File: config.mk
export PLATFORM = ihp-sg13g2
export DESIGN_NAME = uart_axil_master
export DESIGN_NICKNAME = d
export VERILOG_FILES = /design/src/rtl/uart_axil_master.sv
export SDC_FILE = /design/constraint.sdc
export NUM_CORES = 1
export LEC_CHECK = 0
export BUFFER_PORTS_ARGS = -buffer_cell sg13g2_buf_2
export CAP_MARGIN = 40
export CORE_MARGIN = 22
export CORE_UTILIZATION = 42
export DETAILED_ROUTE_END_ITERATION = 10
export PLACE_DENSITY = 0.76
export SETUP_SLACK_MARGIN = 0.05
export SLEW_MARGIN = 20
export SYNTH_ARGS = -nofsm -noshare
export SYNTH_HDL_FRONTEND = slang
export SYNTH_SLANG_ARGS = --single-unit
File: constraint.sdc
create_clock -name clk_i -period 4 [get_ports clk_i]
set_input_delay 0.2 -clock clk_i [delete_from_list [all_inputs] [get_ports clk_i]]
set_output_delay 0.2 -clock clk_i [all_outputs]
set_load 0.05 [all_outputs]
File: src/rtl/uart_axil_master.sv
// UART-to-AXI-Lite debug bridge: parses 0x57/0x52 command frames from the RX byte
// stream, issues one 32-bit AXI-Lite access and returns status (plus read data) on TX.
module uart_axil_master #(
    parameter int unsigned AXI_ADDR_WIDTH = 32,
    parameter int unsigned TIMEOUT_CYCLES = 1000000
) (
    input  logic                      clk_i,
    input  logic                      rst_i,
    input  logic                      rx_valid_i,
    output logic                      rx_ready_o,
    input  logic [7:0]                rx_data_i,
    output logic                      tx_valid_o,
    input  logic                      tx_ready_i,
    output logic [7:0]                tx_data_o,
    output logic                      aw_valid_o,
    input  logic                      aw_ready_i,
    output logic [AXI_ADDR_WIDTH-1:0] aw_addr_o,
    output logic [2:0]                aw_prot_o,
    output logic                      w_valid_o,
    input  logic                      w_ready_i,
    output logic [31:0]               w_data_o,
    output logic [3:0]                w_strb_o,
    input  logic                      b_valid_i,
    output logic                      b_ready_o,
    input  logic [1:0]                b_resp_i,
    output logic                      ar_valid_o,
    input  logic                      ar_ready_i,
    output logic [AXI_ADDR_WIDTH-1:0] ar_addr_o,
    output logic [2:0]                ar_prot_o,
    input  logic                      r_valid_i,
    output logic                      r_ready_o,
    input  logic [31:0]               r_data_i,
    input  logic [1:0]                r_resp_i,
    output logic                      busy_o,
    output logic [3:0]                state_o
);

    // Every channel handshake: a transfer happens on a rising clk_i edge where valid and
    // ready are both high; valid, once raised, holds with stable payload until that edge.
    typedef enum logic [3:0] {
        S_IDLE, S_ADDR, S_DATA, S_WR_REQ, S_WAIT_B,
        S_STATUS, S_RD_REQ, S_WAIT_R, S_RDATA
    } state_t;

    localparam logic [31:0] TMO_LIMIT = 32'(TIMEOUT_CYCLES);
    localparam logic [7:0]  CMD_WR    = 8'h57;
    localparam logic [7:0]  CMD_RD    = 8'h52;

    state_t      state_q, state_d;
    logic        is_wr_q, is_wr_d;
    logic [1:0]  cnt_q, cnt_d;
    logic [31:0] addr_q, addr_d;
    logic [31:0] data_q, data_d;
    logic [31:0] tmo_q, tmo_d;
    logic        rx_ready_q, rx_ready_d;
    logic        aw_valid_q, aw_valid_d;
    logic        w_valid_q, w_valid_d;
    logic        b_ready_q, b_ready_d;
    logic        ar_valid_q, ar_valid_d;
    logic        r_ready_q, r_ready_d;
    logic        tx_valid_q, tx_valid_d;
    logic [7:0]  tx_data_q, tx_data_d;
    logic        busy_q, busy_d;

    logic rx_fire, tx_fire, tmo_hit;
    assign rx_fire = rx_valid_i && rx_ready_q;
    assign tx_fire = tx_valid_q && tx_ready_i;
    assign tmo_hit = (TMO_LIMIT != 32'd0) && (tmo_q + 32'd1 == TMO_LIMIT);

    always_comb begin
        state_d    = state_q;
        is_wr_d    = is_wr_q;
        cnt_d      = cnt_q;
        addr_d     = addr_q;
        data_d     = data_q;
        tmo_d      = tmo_q;
        aw_valid_d = aw_valid_q;
        w_valid_d  = w_valid_q;
        b_ready_d  = b_ready_q;
        ar_valid_d = ar_valid_q;
        r_ready_d  = r_ready_q;
        tx_valid_d = tx_valid_q;
        tx_data_d  = tx_data_q;
        case (state_q)
            S_IDLE: begin
                tmo_d = 32'd0;
                cnt_d = 2'd0;
                if (rx_fire && (rx_data_i == CMD_WR || rx_data_i == CMD_RD)) begin
                    is_wr_d = (rx_data_i == CMD_WR);
                    state_d = S_ADDR;
                end
            end
            S_ADDR: begin
                if (rx_fire) begin
                    addr_d = {addr_q[23:0], rx_data_i};
                    tmo_d  = 32'd0;
                    cnt_d  = cnt_q + 2'd1;
                    if (cnt_q == 2'd3) begin
                        state_d    = is_wr_q ? S_DATA : S_RD_REQ;
                        ar_valid_d = !is_wr_q;
                    end
                end else if (tmo_hit) begin
                    state_d = S_IDLE;
                end else begin
                    tmo_d = tmo_q + 32'd1;
                end
            end
            S_DATA: begin
                if (rx_fire) begin
                    data_d = {data_q[23:0], rx_data_i};
                    tmo_d  = 32'd0;
                    cnt_d  = cnt_q + 2'd1;
                    if (cnt_q == 2'd3) begin
                        state_d    = S_WR_REQ;
                        aw_valid_d = 1'b1;
                        w_valid_d  = 1'b1;
                    end
                end else if (tmo_hit) begin
                    state_d = S_IDLE;
                end else begin
                    tmo_d = tmo_q + 32'd1;
                end
            end
            S_WR_REQ: begin
                // AW and W complete independently; leave only when both are done.
                if (aw_valid_q && aw_ready_i) aw_valid_d = 1'b0;
                if (w_valid_q && w_ready_i)   w_valid_d  = 1'b0;
                if (!aw_valid_d && !w_valid_d) begin
                    state_d   = S_WAIT_B;
                    b_ready_d = 1'b1;
                end
            end
            S_WAIT_B: begin
                if (b_valid_i && b_ready_q) begin
                    b_ready_d  = 1'b0;
                    tx_valid_d = 1'b1;
                    tx_data_d  = (b_resp_i == 2'b00) ? 8'h4B : 8'h45;
                    state_d    = S_STATUS;
                end
            end
            S_RD_REQ: begin
                if (ar_ready_i) begin
                    ar_valid_d = 1'b0;
                    r_ready_d  = 1'b1;
                    state_d    = S_WAIT_R;
                end
            end
            S_WAIT_R: begin
                if (r_valid_i && r_ready_q) begin
                    r_ready_d  = 1'b0;
                    data_d     = r_data_i;
                    tx_valid_d = 1'b1;
                    tx_data_d  = (r_resp_i == 2'b00) ? 8'h4B : 8'h45;
                    state_d    = S_STATUS;
                end
            end
            S_STATUS: begin
                if (tx_fire) begin
                    if (is_wr_q) begin
                        tx_valid_d = 1'b0;
                        state_d    = S_IDLE;
                    end else begin
                        tx_data_d = data_q[31:24];
                        data_d    = {data_q[23:0], 8'h00};
                        cnt_d     = 2'd0;
                        state_d   = S_RDATA;
                    end
                end
            end
            S_RDATA: begin
                if (tx_fire) begin
                    cnt_d = cnt_q + 2'd1;
                    if (cnt_q == 2'd3) begin
                        tx_valid_d = 1'b0;
                        state_d    = S_IDLE;
                    end else begin
                        tx_data_d = data_q[31:24];
                        data_d    = {data_q[23:0], 8'h00};
                    end
                end
            end
            default: state_d = S_IDLE;
        endcase
        rx_ready_d = (state_d == S_IDLE) || (state_d == S_ADDR) || (state_d == S_DATA);
        busy_d     = (state_d != S_IDLE);
    end

    always_ff @(posedge clk_i) begin
        if (rst_i) begin
            state_q    <= S_IDLE;
            is_wr_q    <= 1'b0;
            cnt_q      <= 2'd0;
            addr_q     <= 32'd0;
            data_q     <= 32'd0;
            tmo_q      <= 32'd0;
            rx_ready_q <= 1'b0;
            aw_valid_q <= 1'b0;
            w_valid_q  <= 1'b0;
            b_ready_q  <= 1'b0;
            ar_valid_q <= 1'b0;
            r_ready_q  <= 1'b0;
            tx_valid_q <= 1'b0;
            tx_data_q  <= 8'd0;
            busy_q     <= 1'b0;
        end else begin
            state_q    <= state_d;
            is_wr_q    <= is_wr_d;
            cnt_q      <= cnt_d;
            addr_q     <= addr_d;
            data_q     <= data_d;
            tmo_q      <= tmo_d;
            rx_ready_q <= rx_ready_d;
            aw_valid_q <= aw_valid_d;
            w_valid_q  <= w_valid_d;
            b_ready_q  <= b_ready_d;
            ar_valid_q <= ar_valid_d;
            r_ready_q  <= r_ready_d;
            tx_valid_q <= tx_valid_d;
            tx_data_q  <= tx_data_d;
            busy_q     <= busy_d;
        end
    end

    assign rx_ready_o = rx_ready_q;
    assign tx_valid_o = tx_valid_q;
    assign tx_data_o  = tx_data_q;
    assign aw_valid_o = aw_valid_q;
    assign aw_addr_o  = addr_q[AXI_ADDR_WIDTH-1:0];
    assign aw_prot_o  = 3'b000;
    assign w_valid_o  = w_valid_q;
    assign w_data_o   = data_q;
    assign w_strb_o   = 4'hF;
    assign b_ready_o  = b_ready_q;
    assign ar_valid_o = ar_valid_q;
    assign ar_addr_o  = addr_q[AXI_ADDR_WIDTH-1:0];
    assign ar_prot_o  = 3'b000;
    assign r_ready_o  = r_ready_q;
    assign busy_o     = busy_q;
    assign state_o    = state_q;

endmodule

==> flow_summary.ini, run 1 <==
[grt]
gr-total-overflow = 0
grt_usage_pct = 8.42
grt_pass1_vias = 6563
grt_pass1_wl_um = 44400
antenna_found_initial = 0
grt_start_max_net_pins = 17

[timing]
fin_skew_ps = 7.15
max-slew-margin-rel_pct = 83.8
drv_fanout = 1
drv_slew = 0
setup_tns_ps = 0
period_needed_ps = 2390
rsz0062_at_grt = false
period_share_pct = 59.8
tightest_slew_ps = 406
setup_viol = 0
hold_violations = 0
timing.hold.ws_ps = 33.4
timing.fmax_mhz = 418

[layout]
design_area_mm2 = 0.0159
final_common_cell = buf_2
finalNetCount = 1189
drive_gt1_share_pct = 20.0
diodes = 0
final_cell_mix = 168 x buf_2, 123 x tiehi, 119 x dfrbpq_1, 103 x nand2_1, 101 x nor2_1
nFillCells = 1666
synthToLayoutAreaGrowth_pct = 28.7

[detailed_routing]
dr.pass1.iters = 5
post_drt_wl_per_cell_um = 25.9
drc = 0
drt-initial-drc-count = 435
dr_wl_metal3_um = 12900
avgViaCountPerCell = 5.65
wl_metal4_um = 710
vias = 6461
antenna_left = 0
metal2_length_um = 15900
routed_wl_um = 29600

[critical_path]
slowest_stage = nor4_2
slowest_delay_ps = 400
r2r-end = tmo_q[14]$_SDFFE_PP0P_
path_cells = nand4_1 -> nor4_2 -> and3_2 -> mux2_2 -> nand4_1 -> buf_1 -> nand3_1 -> o21ai_1
critPathArrivalTime_ps = 2610
critPathLaunch = tmo_q[0]$_SDFFE_PP0P_
critPathMostFrequentCell = nand4_1
worst_setup_path_start_kind = register
endpoint_kind = register
r2r_cells = 8
rrSetupSlack_ps = 1610
critPathKind = reg -> reg
crit_required_ps = 4220
r2r_start = tmo_q[0]$_SDFFE_PP0P_
worstPathMaxFanout = 8

[yosys]
yosys_register_bits = 119
synthCells = 835
yosysUniqueCellTypes = 39
yosysWarnings = 1
synth_area_per_cell_um2 = 14.8
netlist_area_mm2 = 0.0124
seq_area_frac_synth_pct = 47.1

[floorplanning]
start_util_pct = 42.4
taps = 0
core_region_area_mm2 = 0.0291
die_w_um = 216
dieHeight_um = 216
die_area_mm2 = 0.0465
pin_count = 179
num_rows = 45

[clock_network]
cts-htree-levels = 5
cts_made_buffers = 49
clkTransAtPathRegs_ps = 30
cts_resized = 0
cts_setup_buffers = 0
cts.sinks = 119
clk_path_buf_depth = 3
cts_tree = built
insertion_delay_ps = 370
clockRootBuffer = buf_8
postCtsHoldBufs = 0

[place]
port_buffers = 168
place_hpwl_um = 23700
place_area_mm2 = 0.0144
gp_congestion = 0.595

[worst_hold_path]
holdPathStages = 3
hold_path_class = in -> reg
min_to = ar_addr_o[6]$_SDFFE_PP0P_
hold_start = rx_data_i[6]

[run_status]
violations = fanout limit
status = finished with violations

[job]
cap_viol_max_count = 0

[power_and_ir_drop]
p_leak_nw = 914
powerDensity_mw_per_mm2 = 210
ir_worst_vdd_uv = 9380
synthesized netlist by cell type (all sizes together):
cell | count | area, µm²
and4 | 3 | 43.5
tielo | 1 | 7.26
a221oi | 14 | 203
mux2 | 26 | 474
nand3b | 4 | 50.8
nor2b | 15 | 136
or2 | 14 | 127
xor2 | 2 | 29.0
nand3 | 24 | 218
a22oi | 8 | 86.8
and3 | 3 | 38.1
nand2b | 21 | 191
nand2 | 105 | 769
buf | 107 | 900
or4 | 4 | 58.1
xnor2 | 1 | 14.5
tiehi | 1 | 7.26
a21oi | 80 | 742
nor4 | 12 | 152
and2 | 14 | 127
dfrbpq | 119 | 5830
nor3 | 52 | 486
a21o | 6 | 76.2
inv | 17 | 92.5
nand4 | 15 | 163
nor2 | 102 | 744
o21ai | 62 | 562
or3 | 3 | 38.1
critical path, delay by kind of cell (launching register included):
family                 cells  cell delay, ps
buffers and inverters      1             230
and+or+nand+nor            5            1390
AOI/OAI and AO/OA          1             160
muxes                      1             190
DFF                        1             260
state kept, by name, summed over array words and instances, names as in the netlist:
register	flops
w_valid_o	1
ar_addr_o	32
ar_valid_o	1
r_ready_o	1
busy_o	1
b_ready_o	1
aw_valid_o	1
tx_data_o	8
tx_valid_o	1
tmo_q	32
state_o	4
cnt_q	2
w_data_o	32
rx_ready_o	1
is_wr_q	1
per-layer routing:
layer,vias to the layer above,part of all wire [%],global-route usage [%]
Metal5,-,0.18,0
Metal1,3399,-,-
Metal2,2943,54,20.6
Metal3,112,44,13.6
Metal4,7,2.4,0.234
worst max-delay path by stage:
stage,to,cells after the start
after floorplan,tmo_q[12]$_SDFFE_PP0P_,10
after global placement,tmo_q[1]$_SDFFE_PP0P_,8
after detailed placement,tmo_q[14]$_SDFFE_PP0P_,8
after CTS,tmo_q[14]$_SDFFE_PP0P_,8
after global routing,tmo_q[14]$_SDFFE_PP0P_,8
final,tmo_q[14]$_SDFFE_PP0P_,8
cells by family after synthesis:
kind of cell | after synthesis | share of synthesized area [%]
compound gates | 170 | 13.5
mux | 26 | 3.83
simple gates | 391 | 27.0
buf+inv | 124 | 8.03
other cells | 2 | 0.117
xor+xnor | 3 | 0.352
flops | 119 | 47.1
layout make-up:
class                   count  area (µm²)  share of cell area (%)
multi-input cells         590        5530                    34.7
clock inverters             9        49.0                   0.308
repair buffers            230        1970                    12.4
inverters                  17        92.5                   0.581
flip-flops and latches    119        5830                    36.6
tie cells                 129         936                    5.88
clock buffers              49        1500                    9.45
power breakdown:
| group | internal [mW] | switching, mW |
|---|---|---|
| logic | 0.0207 | 0.0468 |
| clock network | 1.19 | 0.468 |
| registers | 1.61 | 0.00114 |
stage by stage:
step                      total power, mW  std cells  setup WS, ps  util [%]
after floorplan                      1.67        962          2390         -
after global placement               1.69       1085          1830      49.3
after detailed placement             1.69       1085          1720      49.3
after CTS                            3.35       1143          1690      54.6
after global routing                 3.43       1143          1500      54.6
final                                3.34       1143          1610      54.6
(Power assumes the default switching activity.)
==> run 2, diff against run 1 <==
--- a/config.mk
+++ b/config.mk
@@ -10,7 +10,7 @@
 export CORE_MARGIN = 22
 export CORE_UTILIZATION = 42
 export DETAILED_ROUTE_END_ITERATION = 10
-export PLACE_DENSITY = 0.76
+export PLACE_DENSITY = 0.79
 export SETUP_SLACK_MARGIN = 0.05
 export SLEW_MARGIN = 20
 export SYNTH_ARGS = -nofsm -noshare
==> constraint.sdc (replaced) <==
create_clock -name clk_i -period 2.1 [get_ports clk_i]
set_input_delay 0.105 -clock clk_i [delete_from_list [all_inputs] [get_ports clk_i]]
set_output_delay 0.105 -clock clk_i [all_outputs]
set_load 0.05 [all_outputs]
==> run 2 against run 1 <==
Effect of this change:
- the run still ends with fanout limit unresolved
- critical path depth grew 1
- non-clock buffer count rose by 35
- count of clock-buffer cells in the layout unchanged
- critical path type unchanged
- largest cell class unchanged
- first-iteration DRC count increased by 1.6%
- sequential cell count stayed put
==> flow_summary.ini, run 2 (same netlist as run 1, synthesis figures left out) <==
[critical_path]
path_depth = 9
r2r_cells = 9
critPathTopFamily = simple AND/OR/NAND/NOR gates
cp_num_buf_inv = 2
worst_setup_path_start_kind = register
rrSetupSlack_ps = 200
worstPathMaxFanout = 8
crit_required_ps = 2340
critPathArrivalTime_ps = 2140
path_cells = nand4_1 -> nor4_2 -> and3_2 -> mux2_2 -> nand4_1 -> buf_1 -> buf_1 -> nand3_1 -> o21ai_1
slowest_stage = nand4_1
critPathKind = reg -> reg
slowest_delay_ps = 280
endpoint_kind = register

[timing]
period_needed_ps = 1900
rsz0062_at_grt = false
hold_violations = 0
tightest_slew_ps = 312
fin_skew_ps = 9.99
timing.fmax_mhz = 526
drv_slew = 0
setup_tns_ps = 0
period_share_pct = 90.5
setup_viol = 0
worst_slack_ps = 200
drv_fanout = 1
max-slew-margin-rel_pct = 87.6

[floorplanning]
num_rows = 45
die_area_mm2 = 0.0465
start_util_pct = 42.4
taps = 0
pin_count = 179
dieHeight_um = 216
die_w_um = 216
core_region_area_mm2 = 0.0291

[detailed_routing]
dr_wl_metal3_um = 13000
post_drt_wl_per_cell_um = 25.4
routed_wl_um = 29900
vias = 6683
antenna_left = 0
drc = 0
drt-initial-drc-count = 442
dr.pass1.iters = 4
metal2_length_um = 16100
wl_metal4_um = 817
avgViaCountPerCell = 5.67

[layout]
final_common_cell = buf_2
fin_cells = 1178
final_cell_mix = 170 x buf_2, 123 x tiehi, 119 x dfrbpq_1, 103 x nand2_1, 101 x nor2_1
finalNetCount = 1224
drive_gt1_share_pct = 19.7
diodes = 0
synthToLayoutAreaGrowth_pct = 32.6
design_area_mm2 = 0.0164

[clock_network]
cts-htree-levels = 5
clockRootBuffer = buf_8
insertion_delay_ps = 370
cts_tree = built
cts_made_buffers = 49
clkTransAtPathRegs_ps = 20
clk_path_buf_depth = 3
cts.sinks = 119

[place]
dpl.cell_count = 1093
port_buffers = 168
place_area_mm2 = 0.0144
pre_cts_slack_ps = 195
gp_congestion = 0.598
place_hpwl_um = 23400

[run_status]
violations = fanout limit
status = finished with violations

[power_and_ir_drop]
p_leak_nw = 898
powerDensity_mw_per_mm2 = 390
ir_worst_vdd_uv = 21000

[job]
cap_viol_max_count = 0

[worst_hold_path]
holdPathStages = 4
hold_path_class = in -> reg

[grt]
grt_pass1_wl_um = 45400
grt_start_max_net_pins = 17
gr-total-overflow = 0
grt_pass1_vias = 6767
antenna_found_initial = 0
grt_usage_pct = 8.55
-- run 2: tightest hold or removal path, stage by stage --
cell and delay, ps:
buf_2 60, mux2_1 110, nor2_1 50, nor3_1 40
-- run 2: through the flow --
| stage | util (%) | power, mW | hold WS [ps] |
|---|---|---|---|
| final | 56.2 | 6.39 | 25.4 |
| after global routing | 56.2 | 6.56 | 0.948 |
| after CTS | 56.1 | 6.42 | 0.694 |
| after detailed placement | 49.5 | 3.22 | 301 |
| after global placement | 49.5 | 3.22 | 290 |
| after floorplan | - | 3.17 | 211 |
-- run 2: worst paths after layout --
path,start,end
worst max-delay path,tmo_q[0]$_SDFFE_PP0P_,tmo_q[25]$_SDFFE_PP0P_
worst min-delay path,r_data_i[24],w_data_o[24]$_SDFFE_PP0P_
worst max register to register,tmo_q[0]$_SDFFE_PP0P_,tmo_q[25]$_SDFFE_PP0P_
worst min register to register,tx_data_o[2]$_SDFFE_PP0P_,tx_data_o[2]$_SDFFE_PP0P_
-- run 2: report_power, final --
part           total (mW)  switching [mW]  internal, mW
Combinational       0.154          0.0929        0.0611
Sequential           3.08         0.00203          3.07
Clock                3.16           0.894          2.27
Total                6.39           0.989          5.40
-- run 2: area by class of cell --
cell class	instances	area, µm²
sequential	119	5830
inverter	17	92.5
tie	129	936
multi-input combinational	590	5540
clock inverter	9	49.0
timing repair buffer	265	2440
clock buffer	49	1500
fill	1610	12800
-- run 2: metal layers --
layer,vias to the layer above,share of wire [%],global-route usage (%)
Metal1,3476,-,-
Metal2,3030,54,21.4
Metal3,173,44,13.6
Metal4,4,2.7,0.0681
Metal5,-,0.067,0
-- run 2: repair_timing --
item / CTS / global route
setup buffers: 0 / 4
endpoints found under the setup margin: 0 / 12
hold buffers: 23 / 0
endpoints found under the hold margin: 24 / 0
resized for setup: 0 / 2
==> run 3, diff against run 2 <==
--- a/config.mk
+++ b/config.mk
@@ -11,6 +11,7 @@
 export CORE_UTILIZATION = 42
 export DETAILED_ROUTE_END_ITERATION = 10
 export PLACE_DENSITY = 0.79
+export RECOVER_POWER = 100
 export SETUP_SLACK_MARGIN = 0.05
 export SLEW_MARGIN = 20
 export SYNTH_ARGS = -nofsm -noshare
==> run 3 against run 2 <==
Effect of this change:
- the run still ends with fanout limit unresolved
- utilization fell by 0.85 points
- total power is essentially flat
- clock skew down 2.2 ps
- critical path depth stayed put
- die area is the same
- design area shrank 1.5%
- sequential cell count did not move
- worst setup slack improved by 27 ps
- critical path type unchanged
- largest cell class unchanged
==> flow_summary.ini, run 3 (same netlist as run 1, synthesis figures left out) <==
[clock_network]
clkTransAtPathRegs_ps = 20
cts-htree-levels = 5
cts_made_buffers = 49
cts_tree = built
clk_path_buf_depth = 3
insertion_delay_ps = 380
cts.sinks = 119
clockRootBuffer = buf_8

[timing]
fin_skew_ps = 7.77
rsz0062_at_grt = false
drv_fanout = 1
drv_slew = 0
setup_viol = 0
setup_tns_ps = 0
period_share_pct = 89.2
period_needed_ps = 1870
timing.fmax_mhz = 534
hold_violations = 0
max-slew-margin-rel_pct = 84.4
tightest_slew_ps = 392

[grt]
grt_pass1_vias = 6767
grt_usage_pct = 8.55
gr-total-overflow = 0
grt_start_max_net_pins = 17
grt_pass1_wl_um = 45400
antenna_found_initial = 0

[critical_path]
critPathLaunch = tmo_q[0]$_SDFFE_PP0P_
worstPathMaxFanout = 8
r2r-end = tmo_q[25]$_SDFFE_PP0P_
critPathArrivalTime_ps = 2110
worst_setup_path_start_kind = register
slowest_stage = nand4_1
path_cells = nand4_1 -> nor4_2 -> and3_2 -> mux2_2 -> nand4_1 -> buf_1 -> buf_1 -> nand3_1 -> o21ai_1
cp_num_buf_inv = 2
slowest_delay_ps = 280
critPathTopFamily = simple AND/OR/NAND/NOR gates
path_depth = 9
r2r_cells = 9
r2r_start = tmo_q[0]$_SDFFE_PP0P_
critPathKind = reg -> reg
endpoint_kind = register
rrSetupSlack_ps = 230
crit_required_ps = 2340

[job]
cap_viol_max_count = 0

[run_status]
violations = fanout limit
status = finished with violations

[power_and_ir_drop]
pwr-share-comb_pct = 2.4
switching_share_pct = 15.5
seqPwrFrac_pct = 48.1
clkPwrFrac_pct = 49.5
switching_power_mw = 0.989
intPower_mw = 5.40
ir_worst_vdd_uv = 21000
power.total_mw = 6.39
p_leak_nw = 895
powerDensity_mw_per_mm2 = 396

[worst_hold_path]
holdPathStages = 4
hold_path_class = in -> reg
min_to = w_data_o[24]$_SDFFE_PP0P_
hold_start = r_data_i[24]

[floorplanning]
die_area_mm2 = 0.0465
taps = 0
num_rows = 45
die_w_um = 216
start_util_pct = 42.4
pin_count = 179
core_region_area_mm2 = 0.0291
dieHeight_um = 216

[detailed_routing]
routed_wl_um = 30000
drc = 0
post_drt_wl_per_cell_um = 25.4
avgViaCountPerCell = 5.67
drt-initial-drc-count = 376
vias = 6683
antenna_left = 0
dr.pass1.iters = 5

[layout]
drive_gt1_share_pct = 9.25
finalNetCount = 1224
diodes = 0
final_cell_mix = 188 x buf_1, 123 x tiehi, 119 x dfrbpq_1, 104 x nand2_1, 102 x nor2_1
synthToLayoutAreaGrowth_pct = 30.5
final_common_cell = buf_1

[place]
port_buffers = 168
gp_congestion = 0.598
place_hpwl_um = 23400
[run 3: metrics by stage]
step | utilization (%) | instance area, µm² | worst slack, ps | hold slack (ps) | cells
after floorplan | - | 13300 | 494 | 211 | 962
final | 55.4 | 16100 | 227 | 25.0 | 1178
after global placement | 49.5 | 14400 | 257 | 290 | 1093
after detailed placement | 49.5 | 14400 | 195 | 301 | 1093
after global routing | 55.4 | 16100 | 67.9 | 0.948 | 1178
after CTS | 56.1 | 16400 | 167 | 0.694 | 1174
[run 3: routing by layer]
metal | part of all wire (%) | routed length [µm] | GRT usage, % | vias up
Metal2 | 53 | 15800 | 21.4 | 3038
Metal5 | 0 | 0 | 0 | -
Metal1 | - | - | - | 3475
Metal4 | 3.3 | 981 | 0.0681 | 0
Metal3 | 44 | 13200 | 13.6 | 170
[run 3: how the worst max path moves through the flow]
| stage | to | slack (ps) |
|---|---|---|
| 6_report | tmo_q[25]$_SDFFE_PP0P_ | 230 |
| 5_1_grt | tmo_q[13]$_SDFFE_PP0P_ | 70 |
| 4_1_cts | tmo_q[25]$_SDFFE_PP0P_ | 170 |
| 3_5_place_dp | tmo_q[25]$_SDFFE_PP0P_ | 190 |
| 3_3_place_gp | tmo_q[25]$_SDFFE_PP0P_ | 260 |
| 2_1_floorplan | tmo_q[12]$_SDFFE_PP0P_ | 490 |
[run 3: layout make-up]
cell class	instances	area, µm²
fillers	1673	13000
clock inverters	9	49.0
flip-flops and latches	119	5830
clock buffers	49	1500
tie cells	129	936
multi-input cells	590	5500
inverters	17	92.5
repair buffers	265	2230
[run 3: timing repair]
| item | 4_1_cts | 5_1_grt |
|---|---|---|
| gates resized for setup | 0 | 2 |
| hold buffers | 23 | 0 |
| endpoints found under the setup margin | 0 | 12 |
| hold endpoints to repair | 24 | 0 |
| setup buffers | 0 | 4 |
[run 3: power groups by stage]
stage | Combinational [mW] | Sequential [mW] | Clock (mW)
6_report | 0.154 | 3.08 | 3.16
5_1_grt | 0.167 | 3.08 | 3.32
3_3_place_gp | 0.122 | 3.10 | 0
4_1_cts | 0.148 | 3.08 | 3.19
2_1_floorplan | 0.0726 | 3.10 | 0
3_5_place_dp | 0.122 | 3.10 | 0
[run 3: worst reg2reg max path: stages (launching register included)]
cell and delay, ps:
dfrbpq_1 250, nand4_1 280, nor4_2 250, and3_2 230, mux2_2 200, nand4_1 80, buf_1 110, buf_1 150
nand3_1 110, o21ai_1 100
